## src/rtl/updown_rate_counter.sv

```systemverilog
// Up/down LED counter with a selectable step rate and wrap, saturate, bounce and freeze modes.
// All switch inputs are synchronised into the clk domain before use.
module updown_rate_counter #(
  parameter int unsigned WIDTH       = 8,
  parameter int unsigned MIN_VAL     = 0,
  parameter int unsigned MAX_VAL     = 255,
  parameter int unsigned DIV0        = 40_000_000,
  parameter int unsigned DIV1        = 20_000_000,
  parameter int unsigned DIV2        = 10_000_000,
  parameter int unsigned DIV3        = 5_000_000,
  parameter int unsigned SYNC_STAGES = 2
) (
  input  logic             clk,
  input  logic             rst,
  input  logic             up,
  input  logic             down,
  input  logic [1:0]       rate,
  input  logic [1:0]       mode,
  input  logic             clr,
  output logic [WIDTH-1:0] count,
  output logic             step,
  output logic             dir,
  output logic             at_max,
  output logic             at_min
);

  localparam logic [WIDTH-1:0] MIN_C = WIDTH'(MIN_VAL);
  localparam logic [WIDTH-1:0] MAX_C = WIDTH'(MAX_VAL);
  localparam logic [WIDTH-1:0] ONE_C = WIDTH'(1);
  localparam int unsigned      SW    = 7;

  typedef enum logic [1:0] {
    MODE_WRAP   = 2'd0,
    MODE_SAT    = 2'd1,
    MODE_BOUNCE = 2'd2,
    MODE_FREEZE = 2'd3
  } mode_t;

  logic [SYNC_STAGES-1:0][SW-1:0] sync_q;
  logic [SW-1:0]    sync_out;
  logic             up_s, down_s, clr_s;
  logic [1:0]       rate_s;
  mode_t            mode_s;
  logic [31:0]      div_sel;
  logic [31:0]      pre_cnt;
  logic             tick_int;
  logic             cmd_up, cmd_down;
  logic [WIDTH-1:0] count_nxt;
  logic             dir_nxt;

  // All seven switch bits travel together through one shift chain.
  always_ff @(posedge clk or negedge rst) begin
    if (!rst) begin
      sync_q <= '0;
    end else begin
      sync_q <= {sync_q[SYNC_STAGES-2:0], {up, down, rate, mode, clr}};
    end
  end

  assign sync_out                 = sync_q[SYNC_STAGES-1];
  assign {up_s, down_s, rate_s}   = sync_out[6:3];
  assign mode_s                   = mode_t'(sync_out[2:1]);
  assign clr_s                    = sync_out[0];

  always_comb begin
    div_sel = 32'(DIV0);
    case (rate_s)
      2'd0:    div_sel = 32'(DIV0);
      2'd1:    div_sel = 32'(DIV1);
      2'd2:    div_sel = 32'(DIV2);
      default: div_sel = 32'(DIV3);
    endcase
  end

  // A ">=" compare lets a switch to a shorter period tick at once instead of wrapping pre_cnt.
  assign tick_int = (pre_cnt >= (div_sel - 32'd1));

  always_ff @(posedge clk or negedge rst) begin
    if (!rst) begin
      pre_cnt <= '0;
    end else if (clr_s || tick_int) begin
      pre_cnt <= '0;
    end else begin
      pre_cnt <= pre_cnt + 32'd1;
    end
  end

  assign cmd_up   = up_s & ~down_s;
  assign cmd_down = down_s & ~up_s;

  always_comb begin
    count_nxt = count;
    dir_nxt   = dir;
    case (mode_s)
      MODE_WRAP, MODE_SAT: begin
        if (cmd_up) begin
          dir_nxt = 1'b1;
          if (count == MAX_C) count_nxt = (mode_s == MODE_WRAP) ? MIN_C : MAX_C;
          else                count_nxt = count + ONE_C;
        end else if (cmd_down) begin
          dir_nxt = 1'b0;
          if (count == MIN_C) count_nxt = (mode_s == MODE_WRAP) ? MAX_C : MIN_C;
          else                count_nxt = count - ONE_C;
        end
      end
      MODE_BOUNCE: begin
        // Either command only enables motion; the dir register picks the way.
        if (cmd_up || cmd_down) begin
          if (dir) begin
            if (count == MAX_C) begin
              count_nxt = MAX_C - ONE_C;
              dir_nxt   = 1'b0;
            end else begin
              count_nxt = count + ONE_C;
            end
          end else begin
            if (count == MIN_C) begin
              count_nxt = MIN_C + ONE_C;
              dir_nxt   = 1'b1;
            end else begin
              count_nxt = count - ONE_C;
            end
          end
        end
      end
      default: ;
    endcase
  end

  always_ff @(posedge clk or negedge rst) begin
    if (!rst) begin
      count <= MIN_C;
      dir   <= 1'b1;
      step  <= 1'b0;
    end else begin
      step <= tick_int & ~clr_s;
      if (clr_s) begin
        count <= MIN_C;
        dir   <= 1'b1;
      end else if (tick_int) begin
        count <= count_nxt;
        dir   <= dir_nxt;
      end
    end
  end

  assign at_max = (count == MAX_C);
  assign at_min = (count == MIN_C);

endmodule

```

## config.mk

```make
export PLATFORM = ihp-sg13g2
export DESIGN_NAME = updown_rate_counter
export DESIGN_NICKNAME = d
export VERILOG_FILES = /design/src/rtl/updown_rate_counter.sv
export SDC_FILE = /design/constraint.sdc
export NUM_CORES = 1
export LEC_CHECK = 0
export BUFFER_PORTS_ARGS = -buffer_cell sg13g2_buf_2
export CORE_AREA = 22 22 117 120
export CTS_BUF_LIST = sg13g2_buf_2 sg13g2_buf_4 sg13g2_buf_8
export DETAILED_ROUTE_END_ITERATION = 7
export DIE_AREA = 0 0 139 142
export HOLD_SLACK_MARGIN = 0.12
export PLACE_DENSITY_LB_ADDON = 0.25
export SYNTH_ARGS = -nofsm -noshare
export SYNTH_HDL_FRONTEND = slang
export SYNTH_SLANG_ARGS = --single-unit
```

## constraint.sdc

```tcl
create_clock -name clk -period 2.05 [get_ports clk]
set_input_delay 0 -clock clk [delete_from_list [all_inputs] [get_ports clk]]
set_output_delay 0 -clock clk [all_outputs]
set_load 0.05 [all_outputs]
```

==> results of run 1 <==
[cell families after synthesis]
logic type | count (synthesis) | share of synthesized area
flip-flops | 50 | 0.457
AO/OA/AOI/OAI | 79 | 0.157
buffers and inverters | 35 | 0.0541
XOR/XNOR | 26 | 0.0704
multiplexers | 3 | 0.0102
AND/OR/NAND/NOR | 152 | 0.251
[Yosys cell counts, types with 4 or more instances]
cell type   n
a221oi_1   12
nor3_1      9
nand3_1    16
nor4_1      4
xnor2_1    16
nand2b_1    9
xor2_1     10
o21ai_1    29
nor2b_1    11
buf_1       6
nor2_1     47
a22oi_1    11
dfrbpq_1   50
nand2_1    25
nand4_1     5
buf_2       6
inv_1      16
a21o_1     11
or2_1       8
a21oi_1    16
[layer usage]
layer   GRT usage  share of wire  vias up
Metal4    0.00340          0.030        0
Metal2      0.170           0.55     1106
Metal3     0.0983           0.42       49
Metal1          -              -     1356
Metal5          0              0        -
[state kept, by name (all words and copies together), names as in the netlist]
signal and count:
count 8, dir 1, pre_cnt 26, step 1, sync_out 7, sync_q 7
[final cells by class]
| type | count | share of cell area |
|---|---|---|
| repair buffers | 64 | 0.109 |
| inverters | 18 | 0.0170 |
| multi-input cells | 260 | 0.438 |
| clock inverters | 6 | 0.00545 |
| clock buffers | 9 | 0.0218 |
| flip-flops and latches | 50 | 0.409 |
[what timing repair did]
| action | in CTS | in global routing |
|---|---|---|
| setup endpoints to repair | 0 | 33 |
| setup buffers | 0 | 4 |
| hold buffers | 8 | 0 |
| endpoints found under the hold margin | 13 | 0 |
[how the worst max path moves through the flow]
| stage | start | endpoint | slack, ns |
|---|---|---|---|
| global route | sync_out[4] | pre_cnt[5] | 0.001 |
| detailed placement | sync_out[4] | count[1] | 0.11 |
| finish | sync_out[4] | count[1] | 0.14 |
| floorplan | count[1] | count[4] | 0.19 |
| CTS | sync_out[4] | count[1] | 0.09 |
| global placement | pre_cnt[0] | pre_cnt[20] | 0.17 |
[stage by stage]
stage | std cells | hold WS (ns) | setup WS [ns]
global route | 407 | 0.192 | 0.00149
detailed placement | 380 | 0.0911 | 0.111
finish | 407 | 0.198 | 0.138
floorplan | 345 | 0.0322 | 0.187
CTS | 403 | 0.198 | 0.0888
global placement | 380 | 0.0908 | 0.172
[worst register-to-register path: cells and delay by family, from the launching register on]
| kind | cells | stage delay, ns |
|---|---|---|
| buf+inv | 4 | 0.57 |
| compound gates | 4 | 0.51 |
| simple gates | 4 | 0.39 |
| flops | 1 | 0.23 |
| mux | 1 | 0.11 |
[where the power goes]
group          internal [mW]  switching, mW  total [mW]
logic                 0.0454         0.0536      0.0990
clock network          0.171          0.222       0.393
registers               1.32        0.00874        1.33
total                   1.54          0.284        1.82
==> metrics.txt, run 1 <==
wire length the detailed router placed on Metal2 5000 um; number of endpoints with negative hold slack in the final report 0; Die Footprint 19700 um2; Longest Clk Path Bufs 2; share of the yosys chip area belonging to registers 0.457; crit path launch type flip-flop; category of cells accounting for the largest share of critical-path delay buffers and inverters; largest fanout on the critical path 7; leading cell types by total area after synthesis dfrbpq_1 46%, nor2_1 6.4%, o21ai_1 4.9%; crit path max-delay cell type dfrbpq_1; number of CTS-inserted buffers 9; fraction of synthesized cell area taken by the top area cell type 0.457; cell depth of the worst setup path 13; status complete, no violations; clk_skew 0.00425 ns; number of DRC violations after detailed routing 0; wire length on Metal4 276 um; net count of the finished layout 412; synthesis-stage register bit count 50; highest-count cells in the layout ignoring fill and taps 50 x dfrbpq_1, 47 x nor2_1, 29 x o21ai_1; fill count 460; Min-Delay Path Class flip-flop to flip-flop; I/O Buffers 20; Total Negative Setup Slacks 0 ns; Boundary Pins 21; post-cts sizing count 0; die outline height 142 um; placer congestion estimate 0.487; type of destination of the critical path flip-flop; Cell Area, Placed 5660 um2; area delta synth->final 11.7%; first-pass GRT wire length 14800 um; RSZ-0062 raised after global routing no; number of pins exceeding their max-slew limit in the final report 0; via density per instance 6.17; commonest register cell after synthesis dfrbpq_1; worst-case vdd ir drop 2.69 mV; FMAX 523 MHz; average wire per standard cell 22.2 um; area used by multi-input combinational logic 2620 um2; Final Routed Wirelength 9050 um; Top cell by count, worst path buf_1; Metal3 Wirelength 3780 um; post-synthesis cell type with the largest combined area dfrbpq_1; Netlist Area Pre-Place 5360 um2; Worst Hold Endpoint sync_out[5]; Overall Global Routing Usage 0.0653; level count of the clock H-tree 3; total area of sequential cells 2450 um2; x dimension of the die 139 um; pin count of the biggest net entering global routing 9; Max-slew headroom 0.832; most frequent standard cell in the layout excluding fill and tap cells dfrbpq_1; list of cells traversed by the critical path buf_1, nor2b_1, mux2_1, nand3_1, a221oi_1, buf_2, nor4_1, o21ai_1, nand3_1, buf_1, buf_1, o21ai_1, a21oi_1; row count 25; violation count after the first detailed-route iteration 165; Tightest Pin Transition 0.421 ns; Cell Pwr Density 304 nW/um2; post-layout minimum cycle time 1.91 ns; total congestion overflow after global routing 0; number of nets in the synthesized netlist 354; placed wire-length estimate after detailed placement 6360 um; final antenna diode count 0; Arr. time, crit path 2.03 ns; RR Endpoint count[1]; via count 2511; drt pass-1 iters 4; number of warnings printed during yosys synthesis 1; core utilization of the finished layout 0.670; Reg clk slew, reported paths 0.05 ns; delay of the slowest critical-path stage 0.23 ns; final worst path period share 0.933; number of well-tap cells placed 0; r2r worst-path depth 13; startpoint-to-endpoint class of the critical path flip-flop to flip-flop; cell leakage power 210 nW; Mapped Avg Cell Area 15.5 um2; maxcap violations 0; data required time of the critical path 2.17 ns; number of global-route vias before repair 2535; pins over their fanout limit 0; count of final setup violators 0; Distinct cells, synth 34; Core Area 8940 um2; initial antenna violation count 0; origin of the critical flop-to-flop path sync_out[4]; TritonCTS Sinks 50; HP Start sync_q[5]; share of cells above drive strength 1 0.118; area of all placed cells without fillers 5990 um2; Root Driver buf_4; TritonCTS clock tree built; worst hold path stage count 0; WP buf/inv 4; clock insertion delay at the later pin of the skew report 0.24 ns; initial cell density of the core 0.600; final antenna-violating net count 0; worst reg2reg setup slack 0.14 ns; Power, Total 1.82 mW; number of instances in the synthesized netlist 345
(Power assumes the default switching activity.)
==> run 2, diff against run 1 <==
Settings changed: CORE_AREA 22 22 117 120 to 22 22 130 133, DIE_AREA 0 0 139 142 to 0 0 152 155.
==> metrics.txt, run 2 (synthesis results as in run 1) <==
Top cell by count, worst path and4_1; Worst Hold Endpoint sync_out[1]; clock insertion delay at the later pin of the skew report 0.24 ns (about the same); placer congestion estimate 0.495 (+1.7%); RSZ-0062 raised after global routing no; largest fanout on the critical path 5 (-2); sequential group share of total power 0.735 (+0.005); Min-Delay Path Class flip-flop to flip-flop; number of DRC violations after detailed routing 0 (unchanged); wire length on Metal4 164 um (-41%); via count 2563 (+2.1%); first-pass GRT wire length 14600 um (-1.4%); I/O Buffers 20 (unchanged); TritonCTS clock tree built; x dimension of the die 152 um (+9.4%); worst reg2reg setup slack 0.18 ns (+0.05 ns); level count of the clock H-tree 3 (unchanged); Longest Clk Path Bufs 2 (unchanged); list of cells traversed by the critical path and4_2, and4_1, nand2_2, nor4_2, nand3_1, buf_4, nor3_2, and4_1, xnor2_1, nor2_1; final worst path period share 0.911 (-0.0221); pin count of the biggest net entering global routing 9 (unchanged); Max-slew headroom 0.852 (+0.0198); Boundary Pins 21 (unchanged); row count 29 (+16%); crit path launch type flip-flop; total congestion overflow after global routing 0 (unchanged); most frequent standard cell in the layout excluding fill and tap cells dfrbpq_1; highest-count cells in the layout ignoring fill and taps 50 x dfrbpq_1, 47 x nor2_1, 29 x o21ai_1, 29 x buf_1; net count of the finished layout 411 (-0.24%); Cell Pwr Density 306 nW/um2 (+0.66%); number of CTS-inserted buffers 9 (unchanged); total placed cells including tap cells 379 (-0.26%); data required time of the critical path 2.17 ns (about the same); core utilization of the finished layout 0.502 (-0.168); internal power of the cells 1.53 mW (-0.43%); clk_skew 0.00745 ns (+0.00320 ns); number of pins exceeding their max-slew limit in the final report 0 (unchanged); startpoint-to-endpoint class of the critical path flip-flop to flip-flop; wire length the detailed router placed on Metal2 4900 um (-2.0%); Core Area 11800 um2 (+32%); final antenna diode count 0 (unchanged); area of all placed cells without fillers 5920 um2 (-1.2%); FMAX 536 MHz (+2.4%); Tightest Pin Transition 0.372 ns (-0.0496 ns); Metal3 Wirelength 3720 um (-1.6%); WP buf/inv 1 (-3); share of cells above drive strength 1 0.108 (-0.00956); area delta synth->final 10.4%; die outline height 155 um (+9.2%); Cell Area, Placed 5580 um2 (-1.3%); origin of the critical flop-to-flop path pre_cnt[1]; Final Routed Wirelength 8780 um (-3.0%); number of non-filler instances in the completed layout 406 (-0.25%); Total Negative Setup Slacks 0 ns (unchanged); type of destination of the critical path flip-flop; number of global-route vias before repair 2516 (-0.75%); maxcap violations 0 (unchanged); category of cells accounting for the largest share of critical-path delay simple AND/OR/NAND/NOR gates; part of the power in combinational logic 0.049 (-0.005); crit path max-delay cell type dfrbpq_1; initial antenna violation count 0 (unchanged); violation count after the first detailed-route iteration 203 (+23%); TritonCTS Sinks 50 (unchanged); register ranked first by flip-flop count pre_cnt; pins over their fanout limit 0 (unchanged); Reg clk slew, reported paths 0.05 ns (about the same); HP Start sync_q[1]; final antenna-violating net count 0 (unchanged); count of final setup violators 0 (unchanged); status complete, no violations; via density per instance 6.31 (+2.3%); worst-case vdd ir drop 3.15 mV (+17%); number of well-tap cells placed 0 (unchanged); Overall Global Routing Usage 0.0526 (-0.0127); Switch Pwr 0.280 mW (-1.3%); RR Endpoint pre_cnt[24]; placed wire-length estimate after detailed placement 6410 um (+0.75%); Arr. time, crit path 1.99 ns (-0.04 ns); Switching Share 0.155 (-0.00115); initial cell density of the core 0.455 (-0.145); Root Driver buf_4; registers with the highest flip-flop counts pre_cnt x26, count x8; number of endpoints with negative hold slack in the final report 0 (unchanged); r2r worst-path depth 10 (-3); drt pass-1 iters 4 (unchanged); delay of the slowest critical-path stage 0.23 ns (about the same); max reg flops 26 (unchanged); final worst hold slack 0.192 ns (-0.00682 ns); Die Footprint 23600 um2 (+19%); average wire per standard cell 21.6 um (-2.7%); cell leakage power 396 nW (+89%); worst hold path stage count 0 (unchanged); post-layout minimum cycle time 1.87 ns (-0.0452 ns); portion of total power attributed to the clock network 0.216 (about the same)
run 2: cell count changes in the layout (fill, tap and decap cells not counted):
cell / previous run / this run
buf_1: 26 / 29
buf_8: 4 / 0
run 2: layout make-up:
cell class | instances | area [um2]
Fill cell | 665 | 5870
Multi-Input combinational cell | 260 | 2620
Sequential cell | 50 | 2450
Timing Repair Buffer | 63 | 582
Clock buffer | 9 | 131
Inverter | 18 | 102
Clock inverter | 6 | 32.7
run 2: routing by layer:
| metal | part of all wire | vias to the layer above | track usage |
|---|---|---|---|
| Metal4 | 0.019 | 0 | 0 |
| Metal1 | - | 1362 | - |
| Metal3 | 0.42 | 38 | 0.0817 |
| Metal2 | 0.56 | 1163 | 0.136 |
| Metal5 | 0 | - | 0 |
run 2: worst max path at each step:
stage / start / end / slack, ns / depth (start not counted)
6_report: pre_cnt[1] / pre_cnt[24] / 0.18 / 10
5_1_grt: sync_out[3] / pre_cnt[19] / 0.002 / 13
4_1_cts: pre_cnt[1] / pre_cnt[20] / 0.08 / 9
3_5_place_dp: pre_cnt[1] / pre_cnt[20] / 0.1 / 9
3_3_place_gp: pre_cnt[0] / pre_cnt[20] / 0.1 / 9
2_1_floorplan: count[1] / count[4] / 0.19 / 10
run 2: power by group through the flow:
stage	clock (mW)	sequential (mW)	combinational, mW
global placement	0	1.35	0.0794
CTS	0.404	1.33	0.0900
detailed placement	0	1.35	0.0801
finish	0.391	1.33	0.0896
global route	0.447	1.33	0.0991
floorplan	0	1.35	0.0528
run 2: what timing repair did:
item,4_1_cts,5_1_grt
endpoints found under the hold margin,13,0
hold buffers,8,0
setup buffers,0,4
gates resized for setup,0,1
setup endpoints to repair,0,15
run 2: per-stage QoR:
| stage | setup slack (ns) | power (mW) |
|---|---|---|
| 6_report | 0.183 | 1.81 |
| 5_1_grt | 0.00194 | 1.88 |
| 4_1_cts | 0.0809 | 1.83 |
| 3_5_place_dp | 0.0981 | 1.43 |
| 3_3_place_gp | 0.0993 | 1.43 |
| 2_1_floorplan | 0.187 | 1.40 |
==> run 3, diff against run 2 <==
Settings changed: CORE_AREA 22 22 130 133 to 18 18 126 129, DIE_AREA 0 0 152 155 to 0 0 144 147.
==> metrics.txt, run 3 (synthesis results as in run 1) <==
status complete, no violations; Cell Area, Placed 5600 um2 (+0.32%); total congestion overflow after global routing 0 (unchanged); via count 2569 (+0.23%); internal power of the cells 1.53 mW (about the same); number of global-route vias before repair 2625 (+4.3%); RSZ-0062 raised after global routing no; r2r worst-path depth 12 (+2); pins over their fanout limit 0 (unchanged); max reg flops 26 (unchanged); list of cells traversed by the critical path buf_1, nor2b_1, a22oi_1, nand2b_1, a221oi_1, o21ai_1, a21oi_1, nand3_1, buf_2, buf_1, and2_1, nor3_1; Boundary Pins 21 (unchanged); number of pins exceeding their max-slew limit in the final report 0 (unchanged); final antenna diode count 0 (unchanged); Switch Pwr 0.286 mW (+2.1%); first-pass GRT wire length 15200 um (+4.4%); register ranked first by flip-flop count pre_cnt; count of final setup violators 0 (unchanged); Overall Global Routing Usage 0.0607 (+0.00810); most frequent standard cell in the layout excluding fill and tap cells dfrbpq_1; share of cells above drive strength 1 0.116 (+0.00739); TritonCTS Sinks 50 (unchanged); Max-slew headroom 0.844 (-0.00768); TritonCTS clock tree built; category of cells accounting for the largest share of critical-path delay compound AO/OA/AOI/OAI gates; Longest Clk Path Bufs 2 (unchanged); number of endpoints with negative hold slack in the final report 0 (unchanged); net count of the finished layout 411 (unchanged); worst-case vdd ir drop 2.88 mV (-8.5%); row count 29 (unchanged); Top cell by count, worst path buf_1; via density per instance 6.33 (+0.23%); origin of the critical flop-to-flop path sync_out[3]; Tightest Pin Transition 0.391 ns (+0.0193 ns); delay of the slowest critical-path stage 0.25 ns (+0.02 ns); Total Negative Setup Slacks 0 ns (unchanged); x dimension of the die 144 um (-5.3%); FMAX 529 MHz (-1.3%); Cell Pwr Density 307 nW/um2 (+0.32%); fill count 699 (+5.1%); Min-Delay Path Class flip-flop to flip-flop; initial antenna violation count 0 (unchanged); Arr. time, crit path 1.99 ns (about the same); crit path max-delay cell type dfrbpq_1; die outline height 147 um (-5.2%); part of the power in combinational logic 0.051 (+0.002); number of well-tap cells placed 0 (unchanged); worst hold path stage count 0 (unchanged); cell leakage power 388 nW (-2.0%); violation count after the first detailed-route iteration 113 (-44%); clk_skew 0.00789 ns (+0.000433 ns); pin count of the biggest net entering global routing 9 (unchanged); Switching Share 0.157 (+0.00271); placed wire-length estimate after detailed placement 6410 um (about the same); clock insertion delay at the later pin of the skew report 0.23 ns (about the same); post-layout minimum cycle time 1.89 ns (+0.0239 ns); Core Area 11800 um2 (unchanged); portion of total power attributed to the clock network 0.218 (+0.002); drt pass-1 iters 4 (unchanged); startpoint-to-endpoint class of the critical path flip-flop to flip-flop; average wire per standard cell 21.8 um (+0.99%); number of CTS-inserted buffers 9 (unchanged); Worst Hold Endpoint sync_out[1]; crit path launch type flip-flop; RR Endpoint dir; registers with the highest flip-flop counts pre_cnt x26, count x8; placer congestion estimate 0.459 (-7.3%); largest fanout on the critical path 8 (+3); Final Routed Wirelength 8870 um (+0.99%); Root Driver buf_4; I/O Buffers 20 (unchanged); area of all placed cells without fillers 5920 um2 (about the same); Reg clk slew, reported paths 0.05 ns (about the same); initial cell density of the core 0.455 (unchanged); sequential group share of total power 0.732 (-0.003); HP Start sync_q[1]; data required time of the critical path 2.15 ns (-0.02 ns); final worst path period share 0.922 (+0.0116); number of DRC violations after detailed routing 0 (unchanged); type of destination of the critical path flip-flop; worst reg2reg setup slack 0.16 ns (-0.02 ns); level count of the clock H-tree 3 (unchanged); WP buf/inv 3 (+2); highest-count cells in the layout ignoring fill and taps 50 x dfrbpq_1, 47 x nor2_1, 29 x o21ai_1; maxcap violations 0 (unchanged); area delta synth->final 10.5% (about the same); Die Footprint 21200 um2 (-10%); final antenna-violating net count 0 (unchanged)
## run 3: metrics by stage
| stage | power [mW] | hold WS, ns | worst slack, ns | cells | util |
|---|---|---|---|---|---|
| global placement | 1.43 | 0.0912 | 0.149 | 381 | 0.475 |
| detailed placement | 1.43 | 0.0910 | 0.147 | 381 | 0.475 |
| CTS | 1.84 | 0.191 | 0.121 | 404 | 0.500 |
| finish | 1.82 | 0.191 | 0.160 | 406 | 0.502 |
| floorplan | 1.40 | 0.0322 | 0.187 | 345 | - |
| global route | 1.89 | 0.198 | 0.0110 | 406 | 0.502 |
## run 3: worst max-delay path by stage
| stage | startpoint | to | slack, ns | depth (start not counted) |
|---|---|---|---|---|
| global placement | sync_out[4] | count[1] | 0.15 | 12 |
| floorplan | count[1] | count[4] | 0.19 | 10 |
| global route | sync_out[4] | count[1] | 0.01 | 12 |
| detailed placement | sync_out[4] | dir | 0.15 | 12 |
| finish | sync_out[3] | dir | 0.16 | 12 |
| CTS | sync_out[4] | dir | 0.12 | 12 |
## run 3: final cells by class
cell class,instances,area [um2],share of cell area
inverters,18,102,0.0172
clock buffers,9,131,0.0221
clock inverters,6,32.7,0.00551
flip-flops and latches,50,2450,0.414
multi-input cells,260,2630,0.444
repair buffers,63,581,0.0980
## run 3: repair_timing
| item | CTS | global route |
|---|---|---|
| setup endpoints to repair | 0 | 24 |
| setup buffers | 0 | 2 |
| resized for setup | 0 | 2 |
| hold buffers | 8 | 0 |
| endpoints found under the hold margin | 11 | 0 |
## run 3: routing by layer
layer,GRT usage,up-vias,wire (um)
Metal3,0.0913,52,3880
Metal2,0.161,1159,4780
Metal5,0,-,10
Metal4,0,2,202
Metal1,-,1356,-
## run 3: power by group through the flow
stage / clock [mW] / sequential [mW] / combinational [mW]
CTS: 0.415 / 1.33 / 0.0925
floorplan: 0 / 1.35 / 0.0528
finish: 0.396 / 1.33 / 0.0925
global placement: 0 / 1.35 / 0.0816
global route: 0.456 / 1.33 / 0.104
detailed placement: 0 / 1.35 / 0.0826
## run 3: worst register-to-register path: cells and delay by family, from the launching register on
kind                   cells  stage delay (ns)
AOI/OAI and AO/OA          4             0.56
buffers and inverters      3             0.41
and+or+nand+nor            5             0.54
DFF                        1             0.25
